`config.mk`:
```
export PLATFORM = ihp-sg13g2
export DESIGN_NAME = regfile_write_demux
export DESIGN_NICKNAME = d
export VERILOG_FILES = /design/src/rtl/regfile_write_demux.sv
export SDC_FILE = /design/constraint.sdc
export NUM_CORES = 1
export LEC_CHECK = 0
export BUFFER_PORTS_ARGS = -buffer_cell sg13g2_buf_2
export CAP_MARGIN = 20
export CORE_ASPECT_RATIO = 1.2
export CORE_MARGIN = 18
export CORE_UTILIZATION = 50
export CTS_BUF_LIST = sg13g2_buf_4 sg13g2_buf_8
export DETAILED_ROUTE_END_ITERATION = 16
export PLACE_DENSITY = 0.79
export SYNTH_ARGS = -nofsm -noshare
export SYNTH_HDL_FRONTEND = slang
export SYNTH_SLANG_ARGS = --single-unit
```
`constraint.sdc`:
```
create_clock -name CLK -period 3.15 [get_ports CLK]
set_input_delay 0.63 -clock CLK [delete_from_list [all_inputs] [get_ports CLK]]
set_output_delay 0.63 -clock CLK [all_outputs]
set_load 0.02 [all_outputs]
```
`src/rtl/regfile_write_demux.sv`:
```
// Register-file write side: valid/ready request intake, one-entry pending
// stage, registered 1-to-DEPTH one-hot demux and storage array.
// Ports:
//   CLK, RST_N (sync, active-low) : clock and reset
//   WR_VALID/WR_READY             : request handshake
//   WR_ADDR, WR_DATA              : destination register and data
//   HOLD                          : stalls commit of the pending entry
//   CLR                           : synchronous clear of storage and pending entry
//   WE_ONEHOT                     : registered one-hot enable of the pending write
//   PEND_VALID                    : pending entry occupied
//   REGS_FLAT                     : all words, word i at [i*WIDTH +: WIDTH]
// Optional macro REGFILE_WRITE_BYPASS_EN: forwards the pending data onto
// REGS_FLAT while the entry waits to commit.
module regfile_write_demux #(
  parameter int WIDTH    = 32,
  parameter int DEPTH    = 32,
  parameter int ADDR_W   = $clog2(DEPTH),
  parameter int ZERO_REG = 1
) (
  input  logic                   CLK,
  input  logic                   RST_N,
  input  logic                   WR_VALID,
  output logic                   WR_READY,
  input  logic [ADDR_W-1:0]      WR_ADDR,
  input  logic [WIDTH-1:0]       WR_DATA,
  input  logic                   HOLD,
  input  logic                   CLR,
  output logic [DEPTH-1:0]       WE_ONEHOT,
  output logic                   PEND_VALID,
  output logic [DEPTH*WIDTH-1:0] REGS_FLAT
);

  typedef enum logic {
    EMPTY = 1'b0,
    FULL  = 1'b1
  } state_t;

  state_t              state_q;
  logic [ADDR_W-1:0]   addr_q;
  logic [WIDTH-1:0]    data_q;
  logic [DEPTH-1:0]    we_q;
  logic [DEPTH-1:0]    we_d;
  logic [WIDTH-1:0]    regs_q [DEPTH];

  logic xfer;
  logic commit;
  logic wr_zero;

  assign WR_READY   = RST_N & ((state_q == EMPTY) | ~HOLD);
  assign xfer       = WR_VALID & WR_READY;
  assign commit     = (state_q == FULL) & ~HOLD;
  // Register 0 entries are consumed but never reach storage.
  assign wr_zero    = (ZERO_REG != 0) && (addr_q == '0);
  assign PEND_VALID = (state_q == FULL);
  assign WE_ONEHOT  = we_q;

  always_comb begin
    we_d = '0;
    we_d[WR_ADDR] = 1'b1;
  end

  always_ff @(posedge CLK) begin
    if (!RST_N) begin
      state_q <= EMPTY;
      addr_q  <= '0;
      data_q  <= '0;
      we_q    <= '0;
      for (int i = 0; i < DEPTH; i++) regs_q[i] <= '0;
    end else begin
      // CLR wins over a simultaneous commit; the old write is dropped.
      if (CLR) begin
        for (int i = 0; i < DEPTH; i++) regs_q[i] <= '0;
      end else if (commit && !wr_zero) begin
        regs_q[addr_q] <= data_q;
      end

      if (xfer) begin
        state_q <= FULL;
        addr_q  <= WR_ADDR;
        data_q  <= WR_DATA;
        we_q    <= we_d;
      end else if (commit || CLR) begin
        state_q <= EMPTY;
        we_q    <= '0;
      end
    end
  end

  always_comb begin
    REGS_FLAT = '0;
    for (int i = 0; i < DEPTH; i++) begin
      REGS_FLAT[i*WIDTH +: WIDTH] = regs_q[i];
    end
`ifdef REGFILE_WRITE_BYPASS_EN
    if ((state_q == FULL) && !wr_zero) begin
      REGS_FLAT[int'(addr_q)*WIDTH +: WIDTH] = data_q;
    end
`else
`endif
  end

endmodule

```
==> results of run 1 <==
## Yosys cell counts (6+ instances only)
library cell  number
nand4_1            7
buf_16            13
dfrbpq_1        1062
and2_1           584
buf_2            164
nor4_2             6
o21ai_1         1128
buf_8             55
inv_1             32
nand2_1          721
nor2_1             6
mux2_1           255
buf_1            238
buf_4             93
nand3_1          263
nor2b_1            7
## cell type report
cell class	count	area share, %
Tie cell	1094	7.366
Clock inverter	1	0.006733
Inverter	32	0.1616
Sequential cell	1062	48.26
Timing Repair Buffer	1743	13.74
Multi-Input combinational cell	3006	26.37
Clock buffer	187	4.092
## placed cells by master (no fill, tap or decap)
cell type  synthesis  final
and2_1           584    584
and3_1             1      1
and4_1             3      3
buf_1            238    630
buf_16            13      1
buf_2            164   1100
buf_4             93      7
buf_8             55    192
dfrbpq_1        1062   1062
inv_1             32     32
inv_2              0      1
mux2_1           255    255
nand2_1          721    721
nand2_2            4      4
nand2b_1           5      5
nand2b_2           1      1
nand3_1          263    263
nand3b_1           3      3
nand4_1            7      7
nor2_1             6      6
nor2b_1            7      7
nor2b_2            3      3
nor3_1             2      2
nor4_1             3      3
nor4_2             6      6
o21ai_1         1128   1128
or2_1              2      2
or3_1              2      2
tiehi              1   1062
tielo              1     32
## where the power goes
group          switching, W  internal (W)
combinational      0.000776      0.000134
sequential        0.0000894        0.0183
clock               0.00356       0.00438
total               0.00443        0.0228
## metal layers
layer,part of all wire [%],vias up,track usage [%],routed length (um)
Metal5,0.18,-,0.04474,480
Metal1,-,20190,-,-
Metal2,51,20320,39.84,134200
Metal3,42,2031,23.79,110600
Metal4,7.0,46,1.191,18390
## registers in the layout, summed over array words and instances, names as in the netlist
name,flops
PEND_VALID,1
addr_q,5
WE_ONEHOT,32
regs_q,992
data_q,32
## how the worst min path moves through the flow
stage	startpoint	endpoint	cells past startpoint
after floorplan	WE_ONEHOT[0]	WE_ONEHOT[0]	2
after global placement	WE_ONEHOT[8]	WE_ONEHOT[8]	2
after detailed placement	WE_ONEHOT[29]	WE_ONEHOT[29]	2
after CTS	WR_DATA[25]	data_q[25]	3
after global routing	WR_DATA[25]	data_q[25]	3
final	WE_ONEHOT[7]	WE_ONEHOT[7]	2
## worst reg2reg max path, stage by stage (launching register included)
cell and delay [ns]:
dfrbpq_1 0.19, buf_1 0.17, nor2b_2 0.34, nand4_1 0.24
buf_1 0.28, buf_1 0.25, buf_1 0.17, buf_1 0.16
buf_1 0.16, o21ai_1 0.14, o21ai_1 0.07
## through the flow
step | instance area (um^2) | setup WS [ns] | hold slack (ns)
global route | 107800 | 0.7557 | 0.2716
detailed placement | 103400 | 0.5550 | 0.2798
global placement | 103400 | 0.6026 | 0.2707
finish | 107800 | 0.8407 | 0.2911
floorplan | 95010 | 1.360 | 0.3218
CTS | 107800 | 0.8868 | 0.2819
## logic make-up after synthesis
kind of cell / count (synthesis) / synth area share [%]
flops: 1062 / 59.74
mux: 255 / 5.313
compound gates: 1128 / 11.75
simple gates: 1623 / 15.57
buf+inv: 595 / 7.609
other cells: 2 / 0.01667
==> summary.md, run 1 <==
| Metric | Value |
|---|---|
| Total CTS buffers | `182` |
| CP Capture Type | `flip-flop` |
| Cts repair resizes | `0` |
| GRT Total Usage | `roughly 16%` |
| Worst Skew | `approximately 0.023 ns` |
| Grt ovf | `0` |
| Max-fanout violation count | `1` |
| Via total after detailed routing | `42,590` |
| Layout Area Growth over Synthesis | `23.78%` |
| Average size of a mapped cell | `18.67 um^2` |
| Area contributors post-synth | `dfrbpq_1 60%, o21ai_1 12%, and2_1 6.1%` |
| Critical Path Fanout Max | `8` |
| Synth top area share | `~60%` |
| Finished Layout Cells | `7,125` |
| Worst Path Buf+Inv | `6` |
| Top_reg_cell synth | `dfrbpq_1` |
| Hold Fails Final Rpt | `0` |
| DR pass1 iterations | `5` |
| Die area | `205,600 um^2` |
| Distinct cells, synth | `29` |
| Max frequency | `around 430 MHz` |
| Vias in the first global route | `40,260` |
| DRC Markers | `0` |
| Max_cap viols | `0` |
| Sinks on Clock Net | `1,062` |
| Initial drt markers | `3,891` |
| Multi-input gate area | `28,420 um^2` |
| Hold buffers post-CTS | `0` |
| Post-CTS Setup Bufs | `0` |
| IO Pins | `1,100` |
| Mapped Cells | `4,665` |
| CORE AREA | `172,700 um^2` |
| Leakage power | `~4700 nW` |
| Mapped Area | `87,090 um^2` |
| Drt via density | `roughly 6.0` |
| Wire per inst | `37.01 um` |
| WP data arrival | `2.64 ns` |
| CTS tree | `built` |
| Fin crit period | `2.309 ns` |
| Status | `complete, but fails checks` |
| Register area | `52,030 um^2` |
| Die width | `~420 um` |
| Pwr Total | `0.02722 W` |
| Worst setup endpoint | `regs_q[23][30]` |
| Post-synth top area cell | `dfrbpq_1` |
| Launch point of the worst path | `addr_q[4]` |
| Hold Path Class | `reg -> reg` |
| Die height | `493.2 um` |
| Crit path kind | `reg -> reg` |
| Final Core Density | `a little over three fifths` |
| Worst-Skew Late Latency | `0.47 ns` |
| Crit path cell chain | `buf_1 -> nor2b_2 -> nand4_1 -> buf_1 -> buf_1 -> buf_1 -> buf_1 -> buf_1 -> o21ai_1 -> o21ai_1` |
| Max Slew Vio Count | `0` |
| H-tree depth | `5` |
| Worst r2r dst | `regs_q[23][30]` |
| Port Buf Inserts | `1,067` |
| Failing checks | `fanout limit` |
| Final setup viols | `0` |
| Seq/Total Area, Yosys | `59.74%` |
| Cells after DPL | `6,937` |
| Pin count of the biggest net entering global routing | `17` |
| Synth warnings | `1` |
| Most used cell, CP | `buf_1` |
| Max-slew headroom | `68.49%` |
| HPWL Detailed | `211.8 mm` |
| FP Rows | `120` |
| Setup TNS | `0 ns` |
| CP delay by family, top | `buffers and inverters` |
| CP startpoint kind | `flip-flop` |
| Worst EP required | `3.48 ns` |
| Tap cells | `0` |
| RSZ-0062 raised after global routing | `no` |
| Reg2Reg Launch Point | `addr_q[4]` |
| Initial antenna violation count | `6` |
| CTS Root Buffer Type | `buf_8` |
| ANT nets after route | `0` |
| Antenna diodes | `0` |
| Maximum vdd ir drop | `9.135 mV` |
| Tcrit/Tclk final | `73.31%` |
| Largest stage delay, worst path | `0.34 ns` |
| Slew of the pin with the lowest slew margin | `0.7900 ns` |
| Nets | `about 7,200` |
| Clk slew on worst S/H paths | `about 0.030 ns` |
| R2R depth | `10` |
| First-pass GRT wire length | `361.4 mm` |
| Levels on crit path | `10` |
| Seq cells post-synth | `around 1,100` |
| Fill cells | `8,642` |
| Initial Util | `between 50 and 60%` |
| DRT Wirelength | `about 260 mm` |
| Layout cell share with drive strength beyond 1 | `18.46%` |
| CTS Buffer Depth | `4` |
| Total power density per cell area | `252.5 nW/um^2` |
| Worst path slowest cell | `nor2b_2` |
| GPL Wtd Cong | `0.6215` |
| R2r setup slk | `0.84 ns` |
No activity file was read; power rests on OpenSTA's default activity.
==> run 2: changes to the inputs <==
clock period = 2.3 ns   (was 3.15 ns; I/O delays follow)
==> run 2 against run 1 <==
  * The run still ends with fanout limit unresolved
  * Final area is 0.63% higher
  * Clock power is 36% higher
  * Clock-buffer cell count stayed put
  * Flip-flop and latch count stayed put
  * Maximum frequency is 21% higher
  * Sequential share of layout area is 0.30 points lower
  * Core utilization is 0.39 points higher
  * Power is 37% higher
  * Combinational power is 36% higher
  * Critical endpoint is now regs_q[13][25]
  * Largest power group unchanged
==> summary.md, run 2 (synthesized netlist as in run 1, its figures left out) <==
| Metric | Value |
|---|---|
| Status | `complete, but fails checks` |
| Failing checks | `fanout limit` |
| Placed Area | `104,000 um^2` |
| FP Rows | `120` |
| H-tree depth | `5` |
| Die width | `417.0 um` |
| Max_cap viols | `0` |
| Wire per inst | `36.51 um` |
| Crit path kind | `reg -> reg` |
| Slew of the pin with the lowest slew margin | `slightly below 0.6 ns` |
| Post-CTS Setup Bufs | `0` |
| Pin count of the biggest net entering global routing | `17` |
| Grt ovf | `0` |
| GPL Wtd Cong | `0.6217` |
| Port Buf Inserts | `1,067` |
| R2r setup slk | `between 0.3 and 0.4 ns` |
| Drt via density | `5.908` |
| Hold Path Class | `in -> reg` |
| DR WL Metal4 | `between 15 and 20 mm` |
| DRT Wirelength | `between 200 and 300 mm` |
| DR pass1 iterations | `5` |
| Sinks on Clock Net | `about 1,100` |
| Layout cell share with drive strength beyond 1 | `18.67%` |
| Cts repair resizes | `0` |
| Biggest register | `regs_q` |
| Maximum vdd ir drop | `33.69 mV` |
| RSZ-0062 raised after global routing | `no` |
| Tap cells | `0` |
| Worst-Skew Late Latency | `~0.47 ns` |
| Wl on Metal2 | `133.0 mm` |
| Via total after detailed routing | `between 40,000 and 50,000` |
| Die height | `between 400 and 500 um` |
| Final instance area | `108,500 um^2` |
| HPWL Detailed | `between 200 and 250 mm` |
| Fin crit period | `1.903 ns` |
| Most frequent cells in the layout | `1,128 x o21ai_1, 1,117 x buf_2, 1,062 x dfrbpq_1, 1,062 x tiehi, 721 x nand2_1` |
| Max Slew Vio Count | `0` |
| Critical Path Fanout Max | `8` |
| Worst EP required | `2.63 ns` |
| DRC Markers | `0` |
| Total CTS buffers | `182` |
| WP data arrival | `between 2 and 2.5 ns` |
| Die area | `205,600 um^2` |
| CTS Buffer Depth | `4` |
| Initial drt markers | `3,728` |
| Nets | `7,236` |
| Final setup viols | `0` |
| DR WL Metal3 | `between 100 and 150 mm` |
| Tcrit/Tclk final | `82.76%` |
| Max-fanout violation count | `1` |
| Max frequency | `525.4 MHz` |
| GRT Total Usage | `15.81%` |
| Initial Util | `50.44%` |
| First-pass GRT wire length | `361.5 mm` |
| Initial antenna violation count | `4` |
| CP startpoint kind | `flip-flop` |
| Worst Skew | `0.02099 ns` |
| CTS tree | `built` |
| Layout Area Growth over Synthesis | `24.55%` |
| Largest register FFs | `a little under 1,000` |
| IO Pins | `1,100` |
| Hold Fails Final Rpt | `0` |
| CTS Root Buffer Type | `buf_8` |
| ANT nets after route | `0` |
| Leakage power | `4645 nW` |
| Vias in the first global route | `40,520` |
| Hold buffers post-CTS | `0` |
| Total power density per cell area | `343.5 nW/um^2` |
| Clk slew on worst S/H paths | `0.03 ns` |
| Max-slew headroom | `76.53%` |
| CP Capture Type | `flip-flop` |
| Commonest non-fill, non-tap cell in the layout | `o21ai_1` |
| Setup TNS | `0 ns` |
| CORE AREA | `172,700 um^2` |
run 2: cell count changes in the layout (fill, tap and decap cells not counted), sizes merged:
| cell | change |
|---|---|
| buf | +73 |
| antennanp | +2 |
| inv | +1 |
run 2: final timing paths:
| path | start | end | depth (start not counted) |
|---|---|---|---|
| setup reg to reg | PEND_VALID | regs_q[13][25] | 9 |
| hold / removal | WR_DATA[18] | data_q[18] | 3 |
| hold reg to reg | WE_ONEHOT[4] | WE_ONEHOT[4] | 2 |
| setup / recovery | PEND_VALID | regs_q[13][25] | 9 |
run 2: critical path: stages, from the launching register on:
cell and delay, ns:
dfrbpq_1 0.23, nor2b_1 0.29, buf_1 0.20, nand4_1 0.17, buf_8 0.15, buf_1 0.17, buf_1 0.19, buf_1 0.19
o21ai_1 0.13, o21ai_1 0.07
run 2: area by class of cell:
cell class | instances | area (um^2)
Antenna cell | 2 | 10.89
Tie cell | 1094 | 7940
Timing Repair Buffer | 1816 | 15480
Clock buffer | 187 | 4411
Multi-Input combinational cell | 3006 | 28420
Fill cell | 8643 | 64190
Sequential cell | 1062 | 52030
Clock inverter | 2 | 10.89
Inverter | 32 | 174.2
run 2: per-stage QoR:
step / util (%) / power, W / std cells / setup WS [ns] / hold slack (ns)
2_1_floorplan: - / 0.02607 / 5757 / 0.8504 / 0.3218
3_3_place_gp: 60.26 / 0.02663 / 7010 / 0.1856 / 0.2706
3_5_place_dp: 60.26 / 0.02664 / 7010 / 0.1122 / 0.2804
4_1_cts: 62.82 / 0.03714 / 7199 / 0.4417 / 0.1227
5_1_grt: 62.82 / 0.03798 / 7199 / 0.3085 / 0.1182
6_report: 62.82 / 0.03726 / 7201 / 0.3965 / 0.1912
run 2: where the power goes:
part | total (W) | internal, W | switching [W]
clock network | 0.0108 | 0.00600 | 0.00483
logic | 0.00124 | 0.000210 | 0.00103
registers | 0.0252 | 0.0250 | 0.000155
run 2: routing by layer:
metal | vias to the layer above | part of all wire [%] | global-route usage [%]
Metal4 | 42 | 7.1 | 1.291
Metal5 | - | 0.16 | 0.04805
Metal2 | 20170 | 51 | 39.46
Metal1 | 20360 | - | -
Metal3 | 1970 | 42 | 23.93
==> run 3: changes to the inputs <==
PLACE_DENSITY = 0.82   (was 0.79)
clock period = 1.6 ns   (was 2.3 ns; I/O delays follow)
==> run 3 against run 2 <==
  * The flow still finishes with violations (fanout limit)
  * Clock power increased by 44%
  * Core utilization up 2.3 points
  * Worst hold slack worse by 0.13 ns
  * Routed wire length increased by 3.7%
  * Critical path depth is 1 lower
  * Maximum frequency increased by 24%
  * Global-route usage is 0.57 points higher
  * Final cell count grew 2.2%
  * Register-to-register slack worse by 0.34 ns
  * Sequential share of layout area fell by 1.7 points
  * Clock skew grew 0.0013 ns
  * Highest routed layer unchanged
==> summary.md, run 3 (synthesized netlist as in run 1, its figures left out) <==
| Metric | Value |
|---|---|
| DR pass1 iterations | `5` |
| Max Slew Vio Count | `0` |
| Hold Fails Final Rpt | `0` |
| Switch Pwr | `between 0.008 and 0.009 W` |
| Tap cells | `0` |
| DR WL Metal3 | `112.6 mm` |
| Max-fanout violation count | `1` |
| Largest register FFs | `992` |
| GRT Total Usage | `between 10% and 20%` |
| Layout cell share with drive strength beyond 1 | `22.61%` |
| R2R depth | `8` |
| Launch point of the worst path | `addr_q[0]` |
| Initial Util | `between 50% and 60%` |
| DRT Wirelength | `272.8 mm` |
| First-pass GRT wire length | `~370 mm` |
| HPWL Detailed | `219.8 mm` |
| Final instance area | `112,500 um^2` |
| Tcrit/Tclk final | `96.18%` |
| Cell internal pwr | `0.04515 W` |
| Die height | `between 400 and 500 um` |
| Max-slew headroom | `78.88%` |
| Worst Skew | `0.02230 ns` |
| GR Util Metal4 | `between 1.5 and 2%` |
| Worst-Skew Late Latency | `0.47 ns` |
| Sinks on Clock Net | `1,062` |
| Grt ovf | `0` |
| Nets | `around 7,400` |
| Die area | `approximately 210,000 um^2` |
| Metal2 Usage GRT | `about two fifths` |
| Clk network pwr share | `28.9%` |
| Leakage power | `~4600 nW` |
| Initial antenna violation count | `3` |
| Layout Area Growth over Synthesis | `29.18%` |
| Max_cap viols | `0` |
| CTS tree | `built` |
| Critical Path Fanout Max | `8` |
| Via total after detailed routing | `44,130` |
| Clk slew on worst S/H paths | `0.04 ns` |
| Maximum vdd ir drop | `18.86 mV` |
| Wire per inst | `37.06 um` |
| FP Rows | `120` |
| CTS Buffer Depth | `4` |
| Status | `complete, but fails checks` |
| Vias in the first global route | `41,490` |
| Seq pwr share | `between 60 and 70%` |
| Total power density per cell area | `about 480 nW/um^2` |
| Final WS setup | `0.06104 ns` |
| Combinational power share | `about 4%` |
| CP Capture Type | `flip-flop` |
| GRT busiest layer | `Metal2` |
| Fill cells | `8,102` |
| Min-delay src | `WR_DATA[24]` |
| Drt via density | `5.996` |
| CTS Root Buffer Type | `buf_8` |
| Wl on Metal2 | `137.5 mm` |
| IO Pins | `1,100` |
| Setup WS pre-CTS | `-0.3361 ns` |
| CP startpoint kind | `flip-flop` |
| Failing checks | `fanout limit` |
| DRC Markers | `0` |
| Biggest register | `regs_q` |
| Port Buf Inserts | `between 1,000 and 1,500` |
| Switching share of power | `16.29%` |
| Max frequency | `649.8 MHz` |
| Die width | `around 420 um` |
| Crit path kind | `reg -> reg` |
| Placed Area | `107,600 um^2` |
| GPL Wtd Cong | `0.6389` |
| Metal3 GRT Util | `around a quarter` |
| H-tree depth | `5` |
| CORE AREA | `roughly 170,000 um^2` |
| Worst EP required | `1.92 ns` |
| Reg2Reg Launch Point | `addr_q[0]` |
| WP data arrival | `1.86 ns` |
| Fin crit period | `about 1.5 ns` |
| Commonest non-fill, non-tap cell in the layout | `buf_2` |
| Most frequent cells in the layout | `1,248 x buf_2, 1,128 x o21ai_1, 1,062 x tiehi` |
| ANT nets after route | `0` |
| RSZ-0062 raised after global routing | `no` |
| Hold Path Depth | `3` |
| Slew of the pin with the lowest slew margin | `0.5296 ns` |
| Hold Path Class | `in -> reg` |
| Total CTS buffers | `182` |
| Final setup viols | `0` |
| DR WL Metal4 | `22.60 mm` |
| Pin count of the biggest net entering global routing | `17` |
| Initial drt markers | `slightly below 4,000` |
run 3: power groups by stage:
| stage | combinational (W) | sequential (W) | clock [W] |
|---|---|---|---|
| after CTS | 0.00210 | 0.0361 | 0.0154 |
| final | 0.00221 | 0.0361 | 0.0156 |
| after global placement | 0.00206 | 0.0365 | 0 |
| after floorplan | 0.00110 | 0.0364 | 0 |
| after detailed placement | 0.00208 | 0.0365 | 0 |
| after global routing | 0.00240 | 0.0361 | 0.0164 |
run 3: timing repair:
action | 4_1_cts | 5_1_grt
gates resized for setup | 7 | 37
endpoints found under the setup margin | 262 | 246
setup buffers | 4 | 4
pin swaps | 1 | 3
hold buffers | 8 | 8
endpoints found under the hold margin | 8 | 8
run 3: area by class of cell:
type	instances	area (um^2)	share of cell area (%)
diodes	1	5.443	0.004838
clock buffers	187	4411	3.921
clock inverters	2	10.89	0.009676
inverters	32	174.2	0.1548
multi-input cells	3006	28450	25.29
flip-flops and latches	1062	52030	46.25
tie cells	1094	7940	7.057
repair buffers	1976	19480	17.32
run 3: per-stage QoR:
step	hold WS (ns)	instances	power (W)	setup TNS, ns	utilization (%)
6_report	0.06529	7360	0.05394	0	65.16
5_1_grt	0.002021	7360	0.05492	0	65.16
4_1_cts	0.001395	7347	0.05367	0	64.98
3_5_place_dp	0.2767	7146	0.03858	-99.82	62.32
3_3_place_gp	0.2711	7133	0.03856	-41.92	62.26
2_1_floorplan	0.3218	5757	0.03747	0	-
run 3: metal layers:
layer	share of wire [%]	vias to the layer above
Metal1	-	20680
Metal2	50	21030
Metal3	41	2395
Metal4	8.3	26
Metal5	0.055	-
run 3: worst max-delay path: stages, from the launching register on:
cell	delay (ns)
dfrbpq_1	0.18
buf_2	0.14
nand2b_2	0.16
nor4_2	0.27
buf_8	0.16
buf_1	0.08
and2_1	0.15
buf_2	0.17
o21ai_1	0.09
run 3: final timing paths:
check | end | slack [ns]
hold / removal | data_q[24] | 0.07
setup reg to reg | regs_q[2][28] | 0.06
setup / recovery | regs_q[2][28] | 0.06
hold reg to reg | WE_ONEHOT[25] | 0.29
